<file path="src/rtl/cpu_pkg.sv">
// ---------------------------------------------------------------------------
// cpu_pkg
// Shared definitions for the data-bus blocks around the single-port data RAM.
//   DATA_W / ADDR_W  : data RAM word and address widths
//   IDLE/ISSUE/RWAIT : mem_arbiter FSM state encodings
//   MASTER_CPU/STACK : master ids used by the arbiter (0 = control, 1 = stack)
//   id_onehot()      : converts a master id into a per-master strobe pair
// ---------------------------------------------------------------------------
package cpu_pkg;

    localparam int DATA_W = 14;
    localparam int ADDR_W = 12;

    // FSM states are plain 2-bit constants so older tools and netlists
    // that expect fixed encodings keep working.
    localparam logic [1:0] IDLE  = 2'd0;
    localparam logic [1:0] ISSUE = 2'd1;
    localparam logic [1:0] RWAIT = 2'd2;

    localparam logic MASTER_CPU   = 1'b0;
    localparam logic MASTER_STACK = 1'b1;

    // Bit 0 belongs to master 0, bit 1 to master 1.
    function automatic logic [1:0] id_onehot(input logic id);
        logic [1:0] onehot;
        if (id == MASTER_STACK) begin
            onehot = 2'b10;
        end else begin
            onehot = 2'b01;
        end
        return onehot;
    endfunction

endpackage

</file>
<file path="src/rtl/rr_pick2.sv">
// ---------------------------------------------------------------------------
// rr_pick2
// Combinational two-way round-robin picker.
//   req         in  2  request vector, bit i = master i
//   last_winner in  1  id of the master granted most recently
//   winner      out 1  id of the master to serve next (meaningful if any_req)
//   any_req     out 1  at least one request is pending
// A lone requester always wins; on a tie the master that did not win last
// time is chosen.
// ---------------------------------------------------------------------------
module rr_pick2
    import cpu_pkg::*;
(
    input  logic [1:0] req,
    input  logic       last_winner,
    output logic       winner,
    output logic       any_req
);

    // Winner selection from the request vector and the fairness pointer.
    always_comb begin
        any_req = |req;
        winner  = ~last_winner;
        case (req)
            2'b01:   winner = MASTER_CPU;
            2'b10:   winner = MASTER_STACK;
            2'b11:   winner = ~last_winner;
            default: winner = ~last_winner;
        endcase
    end

endmodule

</file>
<file path="src/rtl/mem_arbiter.sv">
// ---------------------------------------------------------------------------
// mem_arbiter
// Shares the single-port data RAM between the control unit load/store path
// (master 0) and the stack unit spill/fill path (master 1). One access is in
// flight at a time; ties are broken round-robin.
//
// Parameters
//   DATA_W  data width
//   ADDR_W  address width
//   RD_LAT  RAM read latency in cycles, legal range 1..4
//
// Ports
//   clk                  in   clock, rising edge
//   reset                in   asynchronous active-low reset
//   m0_req/m1_req        in   request, held until that master's gnt
//   m0_we/m1_we          in   1 = write, 0 = read
//   m0_addr/m1_addr      in   access address
//   m0_wdata/m1_wdata    in   write data
//   m0_gnt/m1_gnt        out  one-cycle pulse: access issued to the RAM
//   m0_rvalid/m1_rvalid  out  one-cycle pulse: rdata holds this master's read
//   rdata                out  read data shared by both masters
//   ram_addr/ram_wdata   out  RAM address / write data
//   ram_rd/ram_wr        out  one-cycle RAM read / write strobes
//   ram_rdata            in   RAM read data, valid RD_LAT cycles after ram_rd
//
// Every output comes straight from a flop; the next-state block computes all
// values one cycle ahead, so gnt and the RAM strobe rise together in ISSUE.
// ---------------------------------------------------------------------------
module mem_arbiter
    import cpu_pkg::*;
#(
    parameter int DATA_W = cpu_pkg::DATA_W,
    parameter int ADDR_W = cpu_pkg::ADDR_W,
    parameter int RD_LAT = 1
) (
    input  logic              clk,
    input  logic              reset,
    input  logic              m0_req,
    input  logic              m1_req,
    input  logic              m0_we,
    input  logic              m1_we,
    input  logic [ADDR_W-1:0] m0_addr,
    input  logic [ADDR_W-1:0] m1_addr,
    input  logic [DATA_W-1:0] m0_wdata,
    input  logic [DATA_W-1:0] m1_wdata,
    output logic              m0_gnt,
    output logic              m1_gnt,
    output logic              m0_rvalid,
    output logic              m1_rvalid,
    output logic [DATA_W-1:0] rdata,
    output logic [ADDR_W-1:0] ram_addr,
    output logic [DATA_W-1:0] ram_wdata,
    output logic              ram_rd,
    output logic              ram_wr,
    input  logic [DATA_W-1:0] ram_rdata
);

    // Count value of the last RWAIT cycle; the counter starts at 0.
    localparam logic [1:0] LAT_LAST = 2'(RD_LAT - 1);

    // Registered state
    logic [1:0]        state;
    logic              last_winner;
    logic              lat_we;
    logic              lat_id;
    logic [1:0]        cnt;
    logic [1:0]        gnt;
    logic [1:0]        rvalid;

    // Next-state values
    logic [1:0]        state_nxt;
    logic              last_winner_nxt;
    logic              lat_we_nxt;
    logic              lat_id_nxt;
    logic [1:0]        cnt_nxt;
    logic [1:0]        gnt_nxt;
    logic [1:0]        rvalid_nxt;
    logic              ram_rd_nxt;
    logic              ram_wr_nxt;
    logic [ADDR_W-1:0] ram_addr_nxt;
    logic [DATA_W-1:0] ram_wdata_nxt;
    logic [DATA_W-1:0] rdata_nxt;

    // Picker outputs
    logic              pick;
    logic              any_req;
    logic              pick_we;
    logic [ADDR_W-1:0] pick_addr;
    logic [DATA_W-1:0] pick_wdata;

    rr_pick2 u_pick (
        .req         ({m1_req, m0_req}),
        .last_winner (last_winner),
        .winner      (pick),
        .any_req     (any_req)
    );

    // Route the winning master's access fields.
    always_comb begin
        if (pick == MASTER_STACK) begin
            pick_we    = m1_we;
            pick_addr  = m1_addr;
            pick_wdata = m1_wdata;
        end else begin
            pick_we    = m0_we;
            pick_addr  = m0_addr;
            pick_wdata = m0_wdata;
        end
    end

    // FSM next state plus next values of every registered output.
    always_comb begin
        state_nxt       = state;
        last_winner_nxt = last_winner;
        lat_we_nxt      = lat_we;
        lat_id_nxt      = lat_id;
        cnt_nxt         = cnt;
        gnt_nxt         = 2'b00;
        rvalid_nxt      = 2'b00;
        ram_rd_nxt      = 1'b0;
        ram_wr_nxt      = 1'b0;
        ram_addr_nxt    = ram_addr;
        ram_wdata_nxt   = ram_wdata;
        rdata_nxt       = rdata;
        case (state)
            IDLE: begin
                if (any_req) begin
                    // Latch the winner straight into the RAM-facing flops so
                    // address, data, strobe and gnt all appear in ISSUE.
                    state_nxt       = ISSUE;
                    last_winner_nxt = pick;
                    lat_id_nxt      = pick;
                    lat_we_nxt      = pick_we;
                    ram_addr_nxt    = pick_addr;
                    ram_wdata_nxt   = pick_wdata;
                    ram_wr_nxt      = pick_we;
                    ram_rd_nxt      = ~pick_we;
                    gnt_nxt         = id_onehot(pick);
                end else begin
                    state_nxt = IDLE;
                end
            end
            ISSUE: begin
                cnt_nxt = 2'd0;
                if (lat_we) begin
                    state_nxt = IDLE;
                end else begin
                    state_nxt = RWAIT;
                end
            end
            RWAIT: begin
                if (cnt == LAT_LAST) begin
                    // ram_rdata is valid on this edge; the rvalid pulse
                    // lands in the following IDLE cycle.
                    state_nxt  = IDLE;
                    rdata_nxt  = ram_rdata;
                    rvalid_nxt = id_onehot(lat_id);
                end else begin
                    cnt_nxt = cnt + 2'd1;
                end
            end
            default: begin
                state_nxt = IDLE;
            end
        endcase
    end

    // State and output registers; reset also drops any read in flight.
    always_ff @(posedge clk or negedge reset) begin
        if (!reset) begin
            state       <= IDLE;
            last_winner <= MASTER_STACK;
            lat_we      <= 1'b0;
            lat_id      <= MASTER_CPU;
            cnt         <= 2'd0;
            gnt         <= 2'b00;
            rvalid      <= 2'b00;
            ram_rd      <= 1'b0;
            ram_wr      <= 1'b0;
            ram_addr    <= {ADDR_W{1'b0}};
            ram_wdata   <= {DATA_W{1'b0}};
            rdata       <= {DATA_W{1'b0}};
        end else begin
            state       <= state_nxt;
            last_winner <= last_winner_nxt;
            lat_we      <= lat_we_nxt;
            lat_id      <= lat_id_nxt;
            cnt         <= cnt_nxt;
            gnt         <= gnt_nxt;
            rvalid      <= rvalid_nxt;
            ram_rd      <= ram_rd_nxt;
            ram_wr      <= ram_wr_nxt;
            ram_addr    <= ram_addr_nxt;
            ram_wdata   <= ram_wdata_nxt;
            rdata       <= rdata_nxt;
        end
    end

    assign m0_gnt    = gnt[0];
    assign m1_gnt    = gnt[1];
    assign m0_rvalid = rvalid[0];
    assign m1_rvalid = rvalid[1];

endmodule

</file>
<file path="config.mk">
export PLATFORM = asap7
export DESIGN_NAME = mem_arbiter
export DESIGN_NICKNAME = d
export VERILOG_FILES = /design/src/rtl/cpu_pkg.sv /design/src/rtl/rr_pick2.sv /design/src/rtl/mem_arbiter.sv
export SDC_FILE = /design/constraint.sdc
export NUM_CORES = 1
export LEC_CHECK = 0
export BUFFER_PORTS_ARGS = -buffer_cell BUFx2_ASAP7_75t_R
export CAP_MARGIN = 5
export CELL_PAD_IN_SITES_DETAIL_PLACEMENT = 1
export CELL_PAD_IN_SITES_GLOBAL_PLACEMENT = 1
export CORE_ASPECT_RATIO = 0.5
export CORE_MARGIN = 1.5
export CORE_UTILIZATION = 35
export CORNER = TC
export DETAILED_ROUTE_END_ITERATION = 10
export PLACE_DENSITY = 0.79
export SYNTH_ARGS = -nofsm -noshare
export SYNTH_HDL_FRONTEND = slang
export SYNTH_HIERARCHICAL = 1
export SYNTH_MINIMUM_KEEP_SIZE = 0
export SYNTH_SLANG_ARGS = --single-unit
</file>
<file path="constraint.sdc">
# times in ps, capacitances in fF
create_clock -name clk -period 250 [get_ports clk]
set_clock_uncertainty 15 [all_clocks]
set_input_delay 12.5 -clock clk [delete_from_list [all_inputs] [get_ports clk]]
set_output_delay 12.5 -clock clk [all_outputs]
set_load 0.5 [all_outputs]
</file>
# Yosys cells after proc, flatten, opt, wreduce, memory -nomap -nowiden
# Cells that the tools add are included.
dict set report word_totals {
  reg_bits 53
  inputBits 72
  out_inout_bits 46
  wordCells 48
}
dict set report classes {
  n_addsub 1
  eq_ne 6
  mux 20
  n_bitwise 2
  n_reduce_logical 7
}
# operator count
set op_table {}
lappend op_table {{2-to-1 mux 2 bit} 9}
lappend op_table {{2-to-1 mux 14 bit} 1}
lappend op_table {{2-to-1 mux 12 bit} 1}
lappend op_table {{2-to-1 mux 1 bit} 6}
lappend op_table {{one-hot mux 2 bit (3 select lines)} 1}
lappend op_table {{AND reduction 2 bit} 3}
lappend op_table {{== test 2 x 1 -> 1 bit, second input constant} 2}
lappend op_table {{== test 2 bit, second input constant} 2}
lappend op_table {{logical NOT 2 bit} 2}
lappend op_table {{!= test 2 bit, second input constant} 2}
lappend op_table {{one-hot mux 2 bit (2 select lines)} 1}
lappend op_table {{adder 2 x 1 -> 2 bit, second input constant} 1}
lappend op_table {{inverter 1 bit} 2}
lappend op_table {{one-hot mux 1 bit (2 select lines)} 1}
lappend op_table {{nonzero test 2 bit} 1}
lappend op_table {{OR reduction 2 bit} 1}

# Depth between registers and ports, before layout
# Gate-level depths: netlist (run 1).
dict set report logic_depth {
  depth_word 6
  ltp_mapped 8
  depth_no_buf 6
}

# Cells and area by module
# Netlist (run 1), hierarchy kept.
# module instances cells_each area_each_um2 seq_area_each_um2
set by_module_without_submodules {}
lappend by_module_without_submodules {mem_arbiter 1 283 39.381 20.091}
lappend by_module_without_submodules {rr_pick2 1 4 0.321 0.000}

# Worst setup path before layout (run 1)
# No wires, ideal clock.
dict set report synth_path {
  kind {register -> register}
  from {register last_winner}
  to {register ram_wdata[11]}
  setup_time_ps 24.0
  arrival_time_ps 221.1
  required_time_ps 211.0
  slack_ps -10.1
  stages_incl_launch_ff 9
  path_buffers 2
  period_less_slack_ps 260.1
  cell_sequence {DFFASRHQNx1 INVx1 INVx2 MAJx2 BUFx3 BUFx2 NAND2x1 OA211x2 AOI21x1}
}
dict set report synth_between {
  elab_chain_cells 3
}
# element line_no
set synth_lines {}
lappend synth_lines {{from (decl)} mem_arbiter.sv:63} ;# logic last_winner;
lappend synth_lines {{from (signal assigned)} mem_arbiter.sv:185} ;# last_winner <= last_winner_nxt;
lappend synth_lines {{inverter 1 bit} --}
lappend synth_lines {{one-hot mux 1 bit (2 select lines)} rr_pick2.sv:24} ;# case (req)
lappend synth_lines {{via pick} mem_arbiter.sv:85} ;# logic pick;
lappend synth_lines {{2-to-1 mux 14 bit} mem_arbiter.sv:100} ;# if (pick == MASTER_STACK) begin
lappend synth_lines {{to (signal assigned)} mem_arbiter.sv:181} ;# ram_wdata <= {DATA_W{1'b0}};
lappend synth_lines {{to (signal assigned)} mem_arbiter.sv:194} ;# ram_wdata <= ram_wdata_nxt;
lappend synth_lines {{to (decl)} mem_arbiter.sv:52} ;# output logic [DATA_W-1:0] ram_wdata,
# The timed path passes the listed nets, and every way through them passes these cells.
# A chain may end at the register's enable or synchronous reset.

# Worst setup path after layout (run 1)
dict set report layout_path {
  from {register last_winner}
  to {register ram_wdata[7]}
}
# The elaborated chain is that of the path after synthesis.

==> out/results.ini, run 1 <==
[routing]
dr_wl_m3_microns=643
antenna_left=0
drt-pass1-iter-count=4
drc=0
vias_per_cell=5.75
routed_wl_microns=1240
wl_per_cell_microns=1.85
vias=3850
top_layer_used=M5
drtIter0Drc=83
wl_m2_microns=401
m4WireLength_microns=93

[floorplanning]
core-area_sq_um=109
fp-row-count=27
initial_core_util=0.363
pin_count=118
die-area_sq_um=190
die-width_microns=18.1
die_h_microns=10.5

[placement]
place_area_sq_um=51.5
place_hpwl_microns=731
placedCellCount=503
dp_slack_ps=4.17
numPortBuffers=117
gp_congestion=0.537

[power]
p_leak_nw=44.9
power_w=0.00126
power_density_nw_per_um2=19700
ir_drop_mv=6.18

[clock_network]
clkLatencyLatePin_ps=61
htreeDepth=2
clk_pin_slew_ps=32
cts_buffers=5
cts_buffer_depth=2
cts_sinks=53
cts_setup_buffers=0
cts-root-buf=BUFx4
cts_tree=done

[sta]
drv_slew=0
holdWs_ps=-0.187
setup_violations=0
period_share=0.989
rsz0062_at_grt=true
finalCriticalPeriod_ps=247
worst_pin_slew_ps=116
finalHoldViolCount=1
fmax_mhz=4050
max_slew_margin=0.638
setup_ws_ps=2.87

[worst_setup_path]
cp.depth=7
cp.required_ps=278
cp-startpoint=last_winner
worstSetupPathType=reg -> reg
crit_path_max_fanout=20
reg2regPathDepth=7
startpoint_type=register
crit_family=flip-flops
path_cells=INVx1 > INVx2 > MAJx2 > BUFx6f > NAND2x1 > OA211x2 > AOI21x1
arrival_ps=275
endpoint_kind=register
cpMaxStageDelayCell=DFFASRHQNx1
slowest_delay_ps=63
path_buf_inv=3
r2r-start=last_winner

[logic_synthesis]
yosysWarnings=33
ys_top_cells_by_count=78 x INVx1, 53 x DFFASRHQNx1, 28 x AOI21x1, 28 x NAND2x1, 27 x OA211x2
yosysSeqAreaShare=0.506
yosysMostFrequentCell=INVx1
synth_top_area_share=0.506
yosysUniqueCellTypes=25
synth-main-ff-cell=DFFASRHQNx1
synth_area_leaders=DFFASRHQNx1 51%, INVx1 8.6%, AOI21x1 8.2%, OA211x2 7.9%, NAND2x1 6.2%
async_flop_share=1.00
ys_ff_latch=53
netlist_instances=287
yosysTopAreaCell=DFFASRHQNx1
synth_area_per_cell_sq_um=0.138
synth.cell_area_sq_um=39.7

[final_layout]
drive_above_1_share=0.545
num-fill-cells=901
stdcell_area_sq_um=63.8
instances_no_fill=669
antenna_cells=0
areaGrowthSynthToFinish_pct=60.7
utilization=0.583
fin_nets=686

[worst_hold_path]
hold_depth=5
hp-start=m0_req
worstHoldPathType=in -> reg

[job]
cap_violations=0

[global_routing]
grt_pass1_wl_microns=1760
grt_pass1_vias=3699
grt-ovfl-total=0
track_usage=0.0721
grt_max_degree=33

[status]
violations=hold timing
outcome=complete, but fails checks

-- worst min-delay path, delay by kind of cell --
| family | cells | cell delay (ps) |
|---|---|---|
| AND/OR/NAND/NOR | 2 | 34 |
| AO/OA/AOI/OAI | 1 | 13 |
| buffers and inverters | 2 | 33 |
-- per-stage QoR --
step           TNS [ps]  hold slack (ps)
6_report              0           -0.187
3_3_place_gp          0             21.0
4_1_cts               0            -29.2
3_5_place_dp          0             21.2
2_1_floorplan     -14.7            -29.2
5_1_grt          -0.608             2.07
-- routing by layer --
layer | vias to the layer above | global-route usage
M1 | 1503 | -
M2 | 2046 | 0.136
M3 | 204 | 0.152
M4 | 97 | 0.0256
M5 | 0 | 0.0383
M6 | 0 | 0
M7 | - | 0
-- final cells by class --
cell class / instances / area, sq um / share of cell area
repair buffers: 286 / 21.4 / 0.336
flip-flops and latches: 53 / 20.1 / 0.315
multi-input cells: 133 / 13.9 / 0.218
inverters: 82 / 3.70 / 0.0580
tie cells: 53 / 2.32 / 0.0363
well taps: 54 / 1.57 / 0.0247
clock buffers: 6 / 0.583 / 0.00914
clock inverters: 2 / 0.175 / 0.00274
-- cell usage in the layout (no fill, tap or decap) --
cell / netlist / routed
AND2x2: 4 / 4
AND3x1: 1 / 1
AND4x1: 16 / 16
AO21x1: 15 / 15
AOI211x1: 1 / 1
AOI21x1: 28 / 28
BUFx2: 6 / 276
BUFx3: 6 / 4
BUFx4: 0 / 5
BUFx6f: 5 / 7
DFFASRHQNx1: 53 / 53
INVx1: 78 / 77
INVx2: 3 / 4
INVx4: 1 / 2
INVx5: 0 / 1
MAJx2: 1 / 1
NAND2x1: 28 / 28
NAND3x2: 1 / 1
NOR2x1: 1 / 1
OA211x2: 27 / 27
OA21x2: 2 / 2
OAI21x1: 3 / 3
OR2x2: 1 / 1
OR3x1: 3 / 3
OR4x1: 1 / 1
TIEHIx1: 1 / 53
-- worst paths after layout --
| path | end | slack (ps) |
|---|---|---|
| worst max-delay path | ram_wdata[7] | 3 |
| worst max register to register | ram_wdata[7] | 3 |
| worst min register to register | ram_wdata[6] | 41 |
| max in group asynchronous | last_winner | 149 |
| worst min-delay path | lat_id | -0.2 |
| min in group asynchronous | ram_wdata[13] | 8 |
-- registers in the layout, summed over array words and instances, names as in the netlist --
register	cells
ram_wdata	14
rdata	14
ram_addr	12
cnt	2
gnt	2
rvalid	2
state	2
last_winner	1
lat_id	1
lat_we	1
ram_rd	1
ram_wr	1
-- logic make-up (layout without fill, tap and decap cells) --
logic type / Yosys count / in the layout / share of synthesized area
other cells: 1 / 53 / 0.00110
compound gates: 76 / 76 / 0.213
flops: 53 / 53 / 0.506
simple gates: 56 / 56 / 0.135
buf+inv: 100 / 376 / 0.142
fa+ha+maj: 1 / 1 / 0.00331
-- repair_timing --
action	CTS	global route
endpoints found under the setup margin	0	15
hold buffers	103	55
hold endpoints to repair	66	35
resized for setup	0	2
-- where the power goes --
part | internal (W) | switching, W | total (W)
sequential | 0.000415 | 0.0000786 | 0.000494
clock | 0.0000445 | 0.0000856 | 0.000130
combinational | 0.000316 | 0.000318 | 0.000634
No activity file was read; power rests on OpenSTA's default activity.
==> inputs of run 2 (changes only) <==
--- a/config.mk
+++ b/config.mk
@@ -11,10 +11,10 @@
 export CELL_PAD_IN_SITES_GLOBAL_PLACEMENT = 1
 export CORE_ASPECT_RATIO = 0.5
 export CORE_MARGIN = 1.5
-export CORE_UTILIZATION = 35
+export CORE_UTILIZATION = 38
 export CORNER = TC
 export DETAILED_ROUTE_END_ITERATION = 10
-export PLACE_DENSITY = 0.79
+export PLACE_DENSITY = 0.82
 export SYNTH_ARGS = -nofsm -noshare
 export SYNTH_HDL_FRONTEND = slang
 export SYNTH_HIERARCHICAL = 1
==> constraint.sdc (replaced) <==
# times in ps, capacitances in fF
create_clock -name clk -period 265 [get_ports clk]
set_clock_uncertainty 15 [all_clocks]
set_input_delay 13.25 -clock clk [delete_from_list [all_inputs] [get_ports clk]]
set_output_delay 13.25 -clock clk [all_outputs]
set_load 0.5 [all_outputs]
==> run 2 against run 1 <==
Net effect:
- the run now ends clean
- sequential power decreased by 4.9%
- setup slack got worse by 1.8 ps
- via count is 2.7% higher
- clock power decreased by 5%
- first-iteration DRC count up 49%
- largest power group unchanged
- highest routed layer unchanged
==> out/results.ini, run 2 (synthesis results as in run 1) <==
[final_layout]
reg_top3=ram_wdata x14, rdata x14, ram_addr x12
instances_no_fill=650
final_cell_mix=259 x BUFx2, 78 x INVx1, 53 x DFFASRHQNx1, 53 x TIEHIx1
antenna_cells=0
drive_above_1_share=0.530
num-fill-cells=844
final_common_cell=BUFx2
stdcell_area_sq_um=62.3
utilization=0.616
fin_nets=670
areaGrowthSynthToFinish_pct=57.0

[job]
cap_violations=0

[placement]
place_area_sq_um=51.2
numPortBuffers=117
place_hpwl_microns=759
placedCellCount=501
gp_congestion=0.540

[clock_network]
clk_pin_slew_ps=29
cts_resized=0
cts_buffers=5
cts-root-buf=BUFx4
cts_buffer_depth=2
htreeDepth=2
cts_sinks=53
clkLatencyLatePin_ps=59
cts_tree=done

[power]
ir_drop_mv=5.35
power_density_nw_per_um2=19100
p_leak_nw=43.4
power_w=0.00119

[floorplanning]
die-width_microns=17.5
core-area_sq_um=101
fp-row-count=26
initial_core_util=0.392
die-area_sq_um=179
pin_count=118
die_h_microns=10.2

[sta]
finalCriticalPeriod_ps=264
holdWs_ps=2.78
finalHoldViolCount=0
max_slew_margin=0.671
rsz0062_at_grt=true
fmax_mhz=3790
drv_slew=0
worst_pin_slew_ps=105
period_share=0.996
setup_violations=0

[worst_setup_path]
slowest_delay_ps=65
r2r-start=last_winner
crit_path_max_fanout=22
arrival_ps=289
rr_endpoint=ram_wdata[9]
path_buf_inv=3
startpoint_type=register
path_cells=INVx1 > INVx2 > MAJx2 > BUFx6f > NAND2x1 > OA211x2 > AOI21x1
rrSetupSlack_ps=1
cpMaxStageDelayCell=DFFASRHQNx1
cp.required_ps=290
worstSetupPathType=reg -> reg
crit_family=flip-flops
reg2regPathDepth=7
endpoint_kind=register

[global_routing]
grt_pass1_vias=3740
track_usage=0.0810
grt-ovfl-total=0
grt_pass1_wl_microns=1830
grt_max_degree=33

[routing]
antenna_left=0
drc=0
wl_per_cell_microns=2.03
vias=3953
drtIter0Drc=124
routed_wl_microns=1320
vias_per_cell=6.08
m4WireLength_microns=113
wl_m2_microns=405
top_layer_used=M5
dr_wl_m3_microns=705
drt-pass1-iter-count=3

[worst_hold_path]
hold_depth=5
worstHoldPathType=in -> reg
hp-start=ram_rdata[12]
hold_end=rdata[12]

[status]
outcome=complete, no violations

==> run 2: routing by layer <==
metal / vias up / GRT usage
M2: 2150 / 0.145
M1: 1470 / -
M6: 0 / 0
M4: 98 / 0.0316
M5: 0 / 0.0366
M7: - / 0
M3: 235 / 0.181
==> run 2: how the worst max path moves through the flow <==
| stage | from | to | slack, ps | cells past startpoint |
|---|---|---|---|---|
| floorplan | last_winner | ram_wdata[11] | 5 | 8 |
| global placement | last_winner | ram_wdata[13] | 11 | 7 |
| detailed placement | last_winner | ram_wdata[9] | 7 | 7 |
| CTS | last_winner | ram_addr[1] | 8 | 7 |
| global route | last_winner | ram_wdata[10] | -4 | 7 |
| finish | last_winner | ram_wdata[9] | 1 | 7 |
==> run 2: area by class of cell <==
| type | count | area, sq um | area share |
|---|---|---|---|
| sequential | 53 | 20.1 | 0.322 |
| timing repair buffer | 270 | 20.0 | 0.321 |
| multi-input combinational | 133 | 13.9 | 0.224 |
| inverter | 82 | 3.67 | 0.0589 |
| tie | 53 | 2.32 | 0.0372 |
| tap | 52 | 1.52 | 0.0243 |
| clock buffer | 7 | 0.758 | 0.0122 |
==> run 2: where the power goes <==
part           leakage, nW  switching, W  internal [W]  total, W
clock network        0.904     0.0000722     0.0000508  0.000123
registers             9.23     0.0000782      0.000392  0.000470
logic                 33.3      0.000303      0.000292  0.000595
==> run 2: per-stage QoR <==
| stage | TNS, ps | worst slack, ps |
|---|---|---|
| floorplan | 0 | 4.90 |
| global placement | 0 | 11.2 |
| detailed placement | 0 | 7.20 |
| CTS | 0 | 8.18 |
| global route | -16.6 | -3.53 |
| finish | 0 | 1.04 |
==> run 2: timing repair <==
action	CTS	global route
endpoints found under the hold margin	66	19
endpoints found under the setup margin	0	26
setup buffers	0	1
hold buffers	103	38
==> run 2: tightest hold or removal path: cells and delay by family <==
family | cells | cell delay (ps)
simple gates | 1 | 15
buf+inv | 3 | 49
compound gates | 1 | 17
==> inputs of run 3 (changes only) <==
--- a/config.mk
+++ b/config.mk
@@ -5,6 +5,7 @@
 export SDC_FILE = /design/constraint.sdc
 export NUM_CORES = 1
 export LEC_CHECK = 0
+export ABC_AREA = 1
 export BUFFER_PORTS_ARGS = -buffer_cell BUFx2_ASAP7_75t_R
 export CAP_MARGIN = 5
 export CELL_PAD_IN_SITES_DETAIL_PLACEMENT = 1
@@ -14,7 +15,7 @@
 export CORE_UTILIZATION = 38
 export CORNER = TC
 export DETAILED_ROUTE_END_ITERATION = 10
-export PLACE_DENSITY = 0.82
+export PLACE_DENSITY = 0.88
 export SYNTH_ARGS = -nofsm -noshare
 export SYNTH_HDL_FRONTEND = slang
 export SYNTH_HIERARCHICAL = 1
==> run 3 against run 2 <==
Net effect:
- setup slack worse by 4.0 ps
- synthesized cell count grew 11%
- wire length up 27%
- clock power grew 6%
- critical path depth increased by 2
- count of clock-buffer cells in the layout fell by 1
- via count increased by 13%
- combinational power grew 32%
- the flow now finishes with violations (setup timing)
==> out/results.ini, run 3 <==
[global_routing]
grt_max_degree=29
grt-ovfl-total=0
grt_pass1_vias=4126
track_usage=0.0859
grt_pass1_wl_microns=2080

[logic_synthesis]
yosysMostFrequentCell=INVx1
async_flop_share=1.00
ys_ff_latch=53
yosysWarnings=33
yosysUniqueCellTypes=20
yosysTopAreaCell=DFFASRHQNx1
ys_top_cells_by_count=68 x INVx1, 60 x OAI21x1, 53 x DFFASRHQNx1, 31 x AND2x2, 27 x AOI21x1
yosysSeqAreaShare=0.462
synth_area_leaders=DFFASRHQNx1 46%, OAI21x1 16%, AOI21x1 7.2%, INVx1 6.8%, AND2x2 6.2%
synth.cell_area_sq_um=43.5
synth_area_per_cell_sq_um=0.137
synth_top_area_share=0.462
synth-main-ff-cell=DFFASRHQNx1
netlist_instances=318

[routing]
drc=0
wl_per_cell_microns=2.33
dr_wl_m3_microns=924
wl_m2_microns=477
vias_per_cell=6.21
antenna_left=0
vias=4456
m4WireLength_microns=172
drtIter0Drc=57
drt-pass1-iter-count=4
routed_wl_microns=1670

[worst_setup_path]
arrival_ps=296
rrSetupSlack_ps=-3
slowest_delay_ps=70
path_cells=INVx2 > INVx2 > NAND2x2 > OAI21x1 > INVx3 > BUFx6f > AOI21x1 > BUFx2 > OAI21x1
crit_path_max_fanout=8
startpoint_type=register
r2r-start=last_winner
endpoint_kind=register
cpMaxStageDelayCell=DFFASRHQNx1
cp.required_ps=294
reg2regPathDepth=9
worstSetupPathType=reg -> reg
rr_endpoint=ram_wdata[6]
cp-startpoint=last_winner

[final_layout]
final_cell_mix=279 x BUFx2, 66 x INVx1, 60 x OAI21x1
antenna_cells=0
num-fill-cells=934
fin_nets=735
areaGrowthSynthToFinish_pct=59.5
reg_top3=ram_wdata x14, rdata x14, ram_addr x12
drive_above_1_share=0.549
utilization=0.631
stdcell_area_sq_um=69.4
final_common_cell=BUFx2

[sta]
fmax_mhz=3730
worst_pin_slew_ps=127
finalHoldViolCount=0
drv_slew=0
max_slew_margin=0.602
holdWs_ps=3.36
period_share=1.01
finalCriticalPeriod_ps=268
setup_ws_ps=-2.93
rsz0062_at_grt=true
setup_violations=7

[status]
outcome=complete, but fails checks
violations=setup timing

[job]
cap_violations=0

[placement]
numPortBuffers=117
place_area_sq_um=55.9
place_hpwl_microns=848
dp_slack_ps=6.00
gp_congestion=0.530

[floorplanning]
initial_core_util=0.396
core-area_sq_um=110
die_h_microns=10.6
fp-row-count=27
die-width_microns=18.1
pin_count=118
die-area_sq_um=191

[clock_network]
cts_buffer_depth=2
cts-root-buf=BUFx4
clkLatencyLatePin_ps=60
cts_tree=done
htreeDepth=2
cts_buffers=5
clk_pin_slew_ps=30
cts_sinks=53

[power]
power_density_nw_per_um2=19400
p_leak_nw=50.2
ir_drop_mv=6.18

[worst_hold_path]
hold_end=ram_wdata[5]
worstHoldPathType=in -> reg
hold_depth=6
hp-start=m1_wdata[5]

## run 3: repair_timing
item / 4_1_cts / 5_1_grt
gates resized for setup: 0 / 9
pin swaps: 0 / 2
setup buffers: 1 / 4
endpoints found under the hold margin: 70 / 24
setup endpoints to repair: 1 / 13
hold buffers: 110 / 56
## run 3: per-layer routing
layer | vias to the layer above | share of wire | track usage
M1 | 1621 | - | -
M3 | 346 | 0.55 | 0.201
M6 | 0 | 0 | 0
M5 | 0 | 0.059 | 0.0327
M7 | - | 0 | 0
M4 | 99 | 0.10 | 0.0308
M2 | 2390 | 0.29 | 0.150
## run 3: cell type report
class | count | area [sq um] | share of cell area
tie | 53 | 2.32 | 0.0334
clock buffer | 6 | 0.714 | 0.0103
sequential | 53 | 20.1 | 0.290
timing repair buffer | 302 | 22.8 | 0.328
clock inverter | 1 | 0.0729 | 0.00105
tap | 54 | 1.57 | 0.0227
inverter | 72 | 3.31 | 0.0477
multi-input combinational | 176 | 18.5 | 0.267
## run 3: worst max-delay path by stage
| stage | depth (start not counted) | slack, ps | to |
|---|---|---|---|
| floorplan | 9 | 3 | ram_addr[0] |
| global placement | 8 | 12 | ram_rd |
| detailed placement | 8 | 6 | ram_rd |
| CTS | 9 | 3 | ram_wdata[0] |
| global route | 9 | -10 | ram_addr[11] |
| finish | 9 | -3 | ram_wdata[6] |
## run 3: worst max-delay path: cells and delay by family (launching register included)
family          cells  cell delay (ps)
simple gates        1               11
buf+inv             5              102
flops               1               70
compound gates      3               49
## run 3: cells by family after synthesis
| group | synth area share |
|---|---|
| flops | 0.462 |
| simple gates | 0.156 |
| buf+inv | 0.111 |
| compound gates | 0.270 |
| other cells | 0.00101 |
## run 3: through the flow
| step | std cells | setup TNS [ps] | power (W) |
|---|---|---|---|
| 3_5_place_dp | 540 | 0 | 0.00110 |
| 4_1_cts | 658 | 0 | 0.00128 |
| 6_report | 717 | -8.71 | 0.00135 |
| 2_1_floorplan | 370 | 0 | 0.000929 |
| 5_1_grt | 717 | -102 | 0.00139 |
| 3_3_place_gp | 540 | 0 | 0.00109 |
## run 3: report_power, final
group | internal [W] | switching (W)
clock network | 0.0000520 | 0.0000780
registers | 0.000378 | 0.0000544
logic | 0.000349 | 0.000434
